File: config.mk
export PLATFORM = ihp-sg13g2
export DESIGN_NAME = audio_bus_arbiter
export DESIGN_NICKNAME = d
export VERILOG_FILES = /design/src/rtl/audio_bus_arbiter.sv
export SDC_FILE = /design/constraint.sdc
export NUM_CORES = 1
export LEC_CHECK = 0
export BUFFER_PORTS_ARGS = -buffer_cell sg13g2_buf_2
export CAP_MARGIN = 20
export CELL_PAD_IN_SITES_DETAIL_PLACEMENT = 1
export CELL_PAD_IN_SITES_GLOBAL_PLACEMENT = 2
export CORE_UTILIZATION = 33
export DETAILED_ROUTE_END_ITERATION = 12
export PLACE_DENSITY = 0.9
export SLEW_MARGIN = 40
export SYNTH_ARGS = -nofsm -noshare
export SYNTH_HDL_FRONTEND = slang
export SYNTH_SLANG_ARGS = --single-unit
File: constraint.sdc
create_clock -name clk -period 1.7 [get_ports clk]
set_clock_uncertainty 0.15 [all_clocks]
set_input_delay 0.255 -clock clk [delete_from_list [all_inputs] [get_ports clk]]
set_output_delay 0.255 -clock clk [all_outputs]
set_load 0.05 [all_outputs]
File: src/rtl/audio_bus_arbiter.sv
// audio_bus_arbiter: round-robin audio bus arbiter with device-ID authorization.
// Optional consecutive-reject lockout is enabled by defining AUDIO_ARB_LOCKOUT_EN.
module audio_bus_arbiter #(
    parameter int NUM_REQ      = 4,
    parameter int GRANT_CYCLES = 10,
    parameter int IDX_W        = 2
) (
    input  logic                 clk,
    input  logic                 rst_n,
    input  logic [NUM_REQ-1:0]   req,
    input  logic [8*NUM_REQ-1:0] dev_id,
    // per-channel early release; "release" itself is a reserved word
    input  logic [NUM_REQ-1:0]   early_release,
    output logic [NUM_REQ-1:0]   grant,
    output logic                 bus_grant,
    output logic                 bus_busy,
    output logic [7:0]           bus_key,
    output logic [IDX_W-1:0]     granted_idx,
    output logic [NUM_REQ-1:0]   reject,
    output logic [NUM_REQ-1:0]   locked
);

    typedef enum logic [1:0] {
        S_IDLE,
        S_CHECK,
        S_GRANT,
        S_GAP
    } state_t;

    state_t state;
    state_t state_nx;

    logic [IDX_W-1:0]   rr_ptr;
    logic [IDX_W-1:0]   pick_idx;
    logic [IDX_W-1:0]   scan_j;
    logic [IDX_W-1:0]   nxt_idx;
    logic               pick_vld;
    logic [NUM_REQ-1:0] eligible;
    logic [7:0]         id_q;
    logic [7:0]         key_q;
    logic [7:0]         lut_key;
    logic               lut_ok;
    logic [7:0]         timer;
    logic               req_sel;
    logic               rel_sel;
    logic               tenure_end;

    assign eligible   = req & ~locked;
    assign req_sel    = req[granted_idx];
    assign rel_sel    = early_release[granted_idx];
    assign tenure_end = rel_sel || (timer == 8'd1);
    assign nxt_idx    = (int'(granted_idx) == NUM_REQ - 1) ?
                        '0 : granted_idx + 1'b1;

    // Scan downward so the lowest offset from rr_ptr wins.
    always_comb begin
        pick_vld = 1'b0;
        pick_idx = '0;
        scan_j   = '0;
        for (int i = NUM_REQ - 1; i >= 0; i--) begin
            scan_j = IDX_W'((int'(rr_ptr) + i) % NUM_REQ);
            if (eligible[scan_j]) begin
                pick_vld = 1'b1;
                pick_idx = scan_j;
            end
        end
    end

    always_comb begin
        lut_ok  = 1'b1;
        lut_key = 8'h00;
        case (id_q)
            8'hA5:   lut_key = 8'h3C;
            8'h5A:   lut_key = 8'hC3;
            8'hFF:   lut_key = 8'h69;
            default: lut_ok  = 1'b0;
        endcase
    end

    always_ff @(posedge clk or negedge rst_n) begin
        if (!rst_n) begin
            state <= S_IDLE;
        end else begin
            state <= state_nx;
        end
    end

    always_comb begin
        state_nx = state;
        unique case (state)
            S_IDLE: begin
                if (pick_vld) state_nx = S_CHECK;
            end
            S_CHECK: begin
                state_nx = (req_sel && lut_ok) ? S_GRANT : S_IDLE;
            end
            S_GRANT: begin
                if (tenure_end) state_nx = S_GAP;
            end
            S_GAP: begin
                state_nx = S_IDLE;
            end
            default: state_nx = S_IDLE;
        endcase
    end

    always_ff @(posedge clk or negedge rst_n) begin
        if (!rst_n) begin
            rr_ptr      <= '0;
            granted_idx <= '0;
            id_q        <= '0;
            key_q       <= '0;
            timer       <= '0;
            reject      <= '0;
        end else begin
            reject <= '0;
            unique case (state)
                S_IDLE: begin
                    if (pick_vld) begin
                        granted_idx <= pick_idx;
                        id_q        <= dev_id[{pick_idx, 3'b000} +: 8];
                    end
                end
                S_CHECK: begin
                    if (req_sel) begin
                        if (lut_ok) begin
                            key_q <= lut_key;
                            timer <= 8'(GRANT_CYCLES);
                        end else begin
                            reject[granted_idx] <= 1'b1;
                            rr_ptr              <= nxt_idx;
                        end
                    end
                end
                S_GRANT: begin
                    if (tenure_end) begin
                        rr_ptr <= nxt_idx;
                    end else begin
                        timer <= timer - 8'd1;
                    end
                end
                default: ;
            endcase
        end
    end

    always_comb begin
        grant    = '0;
        bus_key  = 8'h00;
        bus_busy = 1'b0;
        unique case (state)
            S_CHECK: begin
                bus_busy = 1'b1;
            end
            S_GRANT: begin
                bus_busy           = 1'b1;
                grant[granted_idx] = 1'b1;
                bus_key            = key_q;
            end
            default: ;
        endcase
    end

    assign bus_grant = |grant;

`ifdef AUDIO_ARB_LOCKOUT_EN
    logic [1:0] rej_cnt [NUM_REQ];

    always_ff @(posedge clk or negedge rst_n) begin
        if (!rst_n) begin
            for (int i = 0; i < NUM_REQ; i++) begin
                rej_cnt[i] <= 2'd0;
            end
        end else if (state == S_CHECK && req_sel) begin
            if (lut_ok) begin
                rej_cnt[granted_idx] <= 2'd0;
            end else if (rej_cnt[granted_idx] != 2'd3) begin
                rej_cnt[granted_idx] <= rej_cnt[granted_idx] + 2'd1;
            end
        end
    end

    always_comb begin
        locked = '0;
        for (int i = 0; i < NUM_REQ; i++) begin
            locked[i] = (rej_cnt[i] == 2'd3);
        end
    end
`else
    assign locked = '0;
`endif

endmodule
---- Word level (Yosys, flattened, before mapping) ----
Cells that the tools add are included.
storage, ports and cells
  flip-flop bits (word level) ............. 34
  latch bits .............................. 0
  RAM bits ................................ 0
  memory bits (read-only) ................. 0
  input bits .............................. 42
  output and inout port bits .............. 24
  word-level logic and storage cells ...... 89
  memories ................................ 0
operators by class
  $add $sub $neg .......................... 5
  $mul .................................... 0
  div/mod/pow operators ................... 0
  $lt $le $gt $ge ......................... 6
  equal/unequal tests ..................... 14
  shifts and indexed selects .............. 1
  multiplexer cells ....................... 43
  bitwise logic cells ..................... 0
  reduce and logical (&&, ||, !) cells .... 13
operators by type and width
  cell                   count
  $mux W8                4
  $shiftx A32 B6 Y8      1
  $pmux W8 S3            1
  $mux W2                11
  $eq A8 B8 Y1 const B   2
  $mux W4                4
  $pmux W8 S2            1
  $lt A2 B3 Y1 const B   5
  $mux W1                13
  $bmux W1 S2            6
  $ne A2 B2 Y1 const B   6
  $eq A8 B1 Y1 const B   1
  $eq A8 B7 Y1 const B   1
  $pmux W2 S4            1
  $reduce_and A4 Y1      2
  $sub A8 B1 Y8 const B  1
  $add A2 B1 Y2 const B  2
  $add A2 B2 Y2 const B  2
  $eq A2 B1 Y1 const B   2
  $eq A2 B2 Y1 const B   2
  $pmux W2 S2            1
  $reduce_and A2 Y1      2
  $reduce_or A4 Y1       1
  $reduce_and A3 Y1      1
  8 further kinds        9

---- Logic depth before layout (Yosys ltp) ----
Gate-level depths: netlist of run 1.
  depth after elaboration ................. 9
  gate-level depth with buffers ........... 7
  depth with buffers taken out ............ 5

---- Worst setup path after synthesis of run 1 ----
Ideal clock, no wire load.
  path kind ............................... flip-flop to output port
  start point ............................. reg state[0]
  end point ............................... out bus_key[4]
  arrival ................................. 1.097 ns
  required time ........................... 1.295 ns
  slack ................................... 0.198 ns
  stages on the path, launching flop included .. 5
  path buffers ............................ 1
  path through ............................ dfrbpq_1 nand2b_2 inv_1 and2_1 buf_1
between the ends
  word-level cells in the longest chain between the ends .. 2
ends and longest elaborated chain
  what                    line  source
  from (decl)             30    state_t state;
  from (signal assigned)  84    state <= state_nx;
  $eq A2 B2 Y1            151   unique case (state)
  $mux W8                 151
  to (decl)               17    output logic [7:0] bus_key,
No other way between the ends.

---- Worst setup path in the final report of run 1 ----
  start point ............................. reg state[0]
  end point ............................... out grant[3]
between the ends
  word-level cells in the longest chain between the ends .. 2
ends and longest elaborated chain
  what          line  source
  $eq A2 B2 Y1  151
  $mux W4       151
  to (decl)     14    output logic [NUM_REQ-1:0] grant,
No other way between the ends.

==> flow_metrics.py, run 1 <==
metrics = {
    "status": {
        "status": "completed",
    },
    "yosys": {
        "yosysWarnings": 1,
        "syn_avg_cell_area_um2": 16.45,
        "synth_commonest_cells": "37 x inv_1, 30 x dfrbpq_1, 22 x mux2_1",
        "ys_seq_elements": 30,
        "synth_top_cell_by_area": "dfrbpq_1",
        "yosysMostFrequentCell": "inv_1",
        "syn-instance-count": 204,
        "yosys-top-cells-area": "dfrbpq_1 44%, mux2_1 12%, inv_1 6.0%",
        "syn-cell-area_um2": 3355,
        "yosysUniqueCellTypes": 32,
        "synth_top_area_share": 0.4381,
        "synth_top_flop_cell": "dfrbpq_1",
        "synth_seq_area_share": 0.4381,
    },
    "placed_design": {
        "dpl_cell_area_um2": 3850,
        "io_buffer_count": 61,
        "globalplace.congestion": 0.5145,
        "dp_hpwl_um": 5598,
    },
    "critical_path": {
        "rr_startpoint": "id_q[6]",
        "crit_path_max_fanout": 7,
        "slowest_stage": "dfrbpq_1",
        "critPathKind": "reg2out",
        "critPathTopFamily": "simple AND/OR/NAND/NOR gates",
        "cpPeakStageDelay_ns": 0.20,
        "crit_arrival_ns": 1.13,
        "path_cells": "nand2b_2 -> inv_1 -> nand2_1 -> nor2_1 -> buf_2",
        "reg2reg_depth": 6,
        "reg2reg_slack_ns": 0.29,
        "required_ns": 1.29,
        "crit_path_start_kind": "flip-flop",
        "rr_endpoint": "timer[3]",
        "crit_path_end_kind": "primary output",
        "cp.buffers_inverters": 2,
    },
    "routing": {
        "drc": 0,
        "vias_per_cell": 5.371,
        "ant_nets": 0,
        "wl_metal3_um": 3088,
        "metal2_length_um": 3686,
        "route.metal4.wl_um": 18,
        "avgRoutedWirePerCell_um": 24.70,
        "drt-total-wl_um": 6793,
        "first_pass_iters": 4,
        "drtIter0Drc": 82,
        "vias": 1477,
    },
    "pwr": {
        "power.density_nw_per_um2": 696.0,
        "peakVddDrop_uv": 3587,
        "p_leak_nw": 359.2,
    },
    "floorplan": {
        "die_h_um": 135.8,
        "ios": 66,
        "dieArea_um2": 18450,
        "initial_core_util": 0.3403,
        "tapcell.inserted": 0,
        "die_w_um": 135.8,
        "rows": 26,
        "coreArea_um2": 9859,
    },
    "sta": {
        "slew_headroom": 0.8641,
        "max_slew.worst_pin.slew_ns": 0.3408,
        "slew_viol_final": 0,
        "fin_hold_ws_ns": 0.09739,
        "setup-tns-final_ns": 0,
        "hold_violations": 0,
        "fmax_mhz": 652.5,
        "finalSetupViolations": 0,
        "drv_fanout": 0,
        "period_share": 0.9015,
        "rsz0062_at_grt": "no",
        "min_period_ns": 1.533,
    },
    "clock_network": {
        "cts-hold-fix-buffers": 0,
        "h-tree-depth": 3,
        "cts-buffers-inserted": 9,
        "cts_buffer_depth": 2,
        "cts_setup_buffers": 0,
        "cts.clk_slew.worst_paths_ns": 0.04,
        "clock-sinks": 30,
        "cts_tree": "done",
        "cts_root_buf": "buf_4",
        "cts.repair.resized": 0,
        "clkLatencyLatePin_ns": 0.22,
    },
    "layout": {
        "drive_above_1_share": 0.2909,
        "nets": 317,
        "insertedDiodeCount": 0,
        "fin_area_um2": 3992,
        "fin_util": 0.4049,
        "area_growth_pct": 18.98,
    },
    "global_route": {
        "antenna_found_initial": 0,
        "grt_pass1_vias": 1725,
        "grt_pass1_wl_um": 10790,
        "grt-ovfl-total": 0,
        "grt_start_max_net_pins": 9,
        "grt_use_total": 0.05242,
    },
    "hold_path": {
        "hp-start": "req[0]",
        "min_path_type": "in2reg",
        "holdPathStages": 2,
        "hold_end": "reject[0]",
    },
    "job": {
        "drv_cap": 0,
    },
}
[cells in the final DEF (no fill, tap or decap), types with 4 or more instances in the layout]
cell type  Yosys  layout
mux2_1        22      22
and4_1         4       4
nor3_1         5       5
xnor2_1        4       4
nand2_1        7       7
tielo          1       4
a221oi_1      10      10
buf_2          1      61
o21ai_1        7       7
and2_1         8       8
inv_1         37      39
nor2b_1        5       5
buf_1         10      10
dfrbpq_1      30      30
buf_4          2      11
a21oi_1        5       5
nor2_1        19      19
[how the worst max path moves through the flow]
| stage | startpoint | end | slack [ns] | depth (start not counted) |
|---|---|---|---|---|
| floorplan | state[0] | bus_key[4] | 0.20 | 4 |
| global placement | req[1] | id_q[5] | 0.19 | 8 |
| detailed placement | req[1] | id_q[2] | 0.15 | 8 |
| CTS | state[0] | grant[3] | 0.14 | 5 |
| global route | state[0] | grant[2] | 0.05 | 5 |
| finish | state[0] | grant[3] | 0.17 | 5 |
[sequential cells by signal, summed over array words and instances (netlist names)]
name	cells
key_q	4
rr_ptr	2
id_q	8
state	2
timer	8
reject	4
granted_idx	2
[stage by stage]
step	worst slack (ns)	total power (W)	instances
after floorplan	0.1981	0.002217	207
after global placement	0.1876	0.002406	264
after detailed placement	0.1523	0.002437	264
after CTS	0.1352	0.002805	275
after global routing	0.05252	0.002937	275
final	0.1675	0.002778	275
[power by group]
group	switching, W	total (W)	internal, W
Clock	0.000163	0.000359	0.000196
Sequential	0.000153	0.00150	0.00134
Combinational	0.000475	0.000922	0.000447
Total	0.000791	0.00278	0.00199
[cell families after synthesis]
kind of cell           share of synthesized area
AND/OR/NAND/NOR                           0.2066
buffers and inverters                     0.1141
flip-flops                                0.4381
multiplexers                              0.1417
AO/OA/AOI/OAI                            0.07572
XOR/XNOR                                 0.02163
other                                   0.002163
[layout make-up]
class	instances	area, um^2
clock buffers	9	130.6
clock inverters	2	10.89
fillers	714	5868
inverters	37	201.4
multi-input cells	120	1495
flip-flops and latches	30	1470
tie cells	4	29.03
repair buffers	73	655.0
[per-layer routing]
layer	global-route usage	up-vias	share of wire
Metal1	-	841	-
Metal2	0.1296	632	0.54
Metal3	0.08510	4	0.45
Metal4	0	0	0.0026
Metal5	0	-	0
Note: power is estimated with default switching activity, not from simulation.
==> inputs of run 2 (changes only) <==
--- a/config.mk
+++ b/config.mk
@@ -6,9 +6,10 @@
 export NUM_CORES = 1
 export LEC_CHECK = 0
+export ABC_AREA = 1
 export BUFFER_PORTS_ARGS = -buffer_cell sg13g2_buf_2
 export CAP_MARGIN = 20
 export CELL_PAD_IN_SITES_DETAIL_PLACEMENT = 1
 export CELL_PAD_IN_SITES_GLOBAL_PLACEMENT = 2
-export CORE_UTILIZATION = 33
+export CORE_UTILIZATION = 32
 export DETAILED_ROUTE_END_ITERATION = 12
 export PLACE_DENSITY = 0.9
==> constraint.sdc (replaced) <==
create_clock -name clk -period 1.7 [get_ports clk]
set_clock_uncertainty 0.15 [all_clocks]
set_input_delay 0.34 -clock clk [delete_from_list [all_inputs] [get_ports clk]]
set_output_delay 0.34 -clock clk [all_outputs]
set_load 0.05 [all_outputs]
==> flow_metrics.py, run 2 <==
metrics = {
    "yosys": {
        "yosysMostFrequentCell": "nand2_1",
        "ys_seq_elements": 30,
        "yosysWarnings": 1,
        "yosys-top-cells-area": "dfrbpq_1 39%, nand2_1 9.9%, nand3_1 9.7%",
        "synth_top_flop_cell": "dfrbpq_1",
        "synth_top_area_share": 0.3934,
        "synth_comb_area_leader": "simple AND/OR/NAND/NOR gates",
        "synth_compound_area_frac": 0.05049,
        "synthXorXnorAreaFrac": 0.01166,
        "yosysUniqueCellTypes": 32,
        "synth_seq_area_share": 0.3934,
        "synth_mux_area_frac": 0.01457,
        "syn-instance-count": 272,
        "synth-simple-area-share": 0.4371,
        "synth_top_cell_by_area": "dfrbpq_1",
        "synth_commonest_cells": "51 x nand2_1, 40 x nand3_1, 30 x dfrbpq_1",
        "syn-cell-area_um2": 3736,
        "syn_avg_cell_area_um2": 13.73,
    },
    "routing": {
        "ant_nets": 0,
        "drtIter0Drc": 42,
        "drt-total-wl_um": 8203,
        "avgRoutedWirePerCell_um": 23.17,
        "first_pass_iters": 4,
        "vias_per_cell": 5.446,
        "vias": 1928,
        "drc": 0,
    },
    "clock_network": {
        "cts_buffer_depth": 2,
        "h-tree-depth": 3,
        "cts_root_buf": "buf_4",
        "clock-sinks": 30,
        "cts-hold-fix-buffers": 0,
        "clkLatencyLatePin_ns": 0.22,
        "cts-buffers-inserted": 9,
        "cts_tree": "done",
        "cts.clk_slew.worst_paths_ns": 0.04,
    },
    "global_route": {
        "antenna_found_initial": 0,
        "grt_pass1_vias": 2154,
        "grt_start_max_net_pins": 9,
        "grt_pass1_wl_um": 13100,
        "grt_use_total": 0.05735,
        "grt-ovfl-total": 0,
    },
    "sta": {
        "slew_headroom": 0.9110,
        "hold_violations": 0,
        "worst_slack_ns": 0.1409,
        "setup-tns-final_ns": 0,
        "finalSetupViolations": 0,
        "drv_fanout": 0,
        "fmax_mhz": 641.4,
        "max_slew.worst_pin.slew_ns": 0.2232,
        "period_share": 0.9171,
        "min_period_ns": 1.559,
        "fin_hold_ws_ns": 0.1532,
        "slew_viol_final": 0,
        "rsz0062_at_grt": "no",
    },
    "critical_path": {
        "required_ns": 1.21,
        "crit_top_cell": "nor2_2",
        "reg2reg_slack_ns": 0.17,
        "path_cells": "inv_1 -> nor2_2 -> inv_4 -> buf_1 -> nor2_2 -> buf_2",
        "crit_arrival_ns": 1.07,
        "crit_path_start_kind": "flip-flop",
        "critPathKind": "reg2out",
        "slowest_stage": "dfrbpq_1",
        "crit_path_end_kind": "primary output",
        "cpPeakStageDelay_ns": 0.21,
        "crit_path_max_fanout": 8,
    },
    "layout": {
        "nets": 396,
        "layout_commonest_cell": "buf_2",
        "fillers": 846,
        "multiInputGateArea_um2": 1941,
        "insertedDiodeCount": 0,
        "largestRegisters": "id_q x8, timer x8",
        "drive_above_1_share": 0.3249,
        "area_growth_pct": 20.30,
        "ff_latch_area_um2": 1470,
        "mostFrequentLayoutCells": "62 x buf_2, 51 x nand2_1, 40 x nand3_1",
    },
    "placed_design": {
        "place_ws_ns": 0.04914,
        "io_buffer_count": 61,
        "globalplace.congestion": 0.5463,
        "dp_hpwl_um": 6848,
    },
    "floorplan": {
        "dieArea_um2": 20460,
        "die_w_um": 143.1,
        "ios": 66,
        "initial_core_util": 0.3283,
        "tapcell.inserted": 0,
        "coreArea_um2": 11380,
        "rows": 28,
        "die_h_um": 143.1,
    },
    "status": {
        "status": "completed",
    },
    "pwr": {
        "p_leak_nw": 419.3,
        "peakVddDrop_uv": 12050,
        "power.density_nw_per_um2": 764.0,
        "power.total_w": 0.003434,
    },
    "hold_path": {
        "min_path_type": "reg2reg",
    },
    "job": {
        "drv_cap": 0,
    },
}
==> run 2: layer usage <==
metal	vias up	global-route usage	part of all wire	wire, um
Metal1	1059	-	-	-
Metal2	859	0.1434	0.55	4543
Metal3	10	0.09179	0.44	3629
Metal4	0	0	0.0037	30
Metal5	-	0	0	0
==> run 2: area by class of cell <==
class | instances | share of cell area
clock buffer | 9 | 0.02907
clock inverter | 2 | 0.002422
inverter | 26 | 0.03674
multi-input combinational | 201 | 0.4320
sequential | 30 | 0.3270
tie | 4 | 0.006459
timing repair buffer | 82 | 0.1663
==> run 2: per-stage QoR <==
step,util,cell area [um^2],cells
2_1_floorplan,-,3807,275
3_3_place_gp,0.3819,4345,343
3_5_place_dp,0.3819,4345,343
4_1_cts,0.3943,4487,354
5_1_grt,0.3949,4494,354
6_report,0.3949,4494,354
==> run 2: worst max-delay path: cells and delay by family (launching register included) <==
kind / cells / cell delay [ns]
flops: 1 / 0.21
buf+inv: 4 / 0.43
simple gates: 2 / 0.21
==> run 2: final timing paths <==
kind / from / end / cells past startpoint
worst max-delay path: state[1] / bus_key[3] / 6
worst min-delay path: key_q[1] / key_q[1] / 2
worst max register to register: rr_ptr[0] / id_q[5] / 13
worst min register to register: key_q[1] / key_q[1] / 2
max in group asynchronous: rst_n / key_q[4] / 2
min in group asynchronous: rst_n / timer[7] / 1
==> run 2: where the power goes <==
| part | total (W) | switching (W) | internal, W |
|---|---|---|---|
| Combinational | 0.00156 | 0.000938 | 0.000626 |
| Clock | 0.000364 | 0.000167 | 0.000197 |
| Sequential | 0.00151 | 0.000153 | 0.00135 |
==> run 2: timing repair <==
| action | CTS | global route |
|---|---|---|
| gates resized for setup | 0 | 2 |
| setup endpoints to repair | 0 | 10 |
| setup buffers | 0 | 0 |
==> run 2: cell families after synthesis <==
group,after synthesis
mux,3
flops,30
compound gates,19
buf+inv,40
xor+xnor,3
other cells,1
simple gates,176
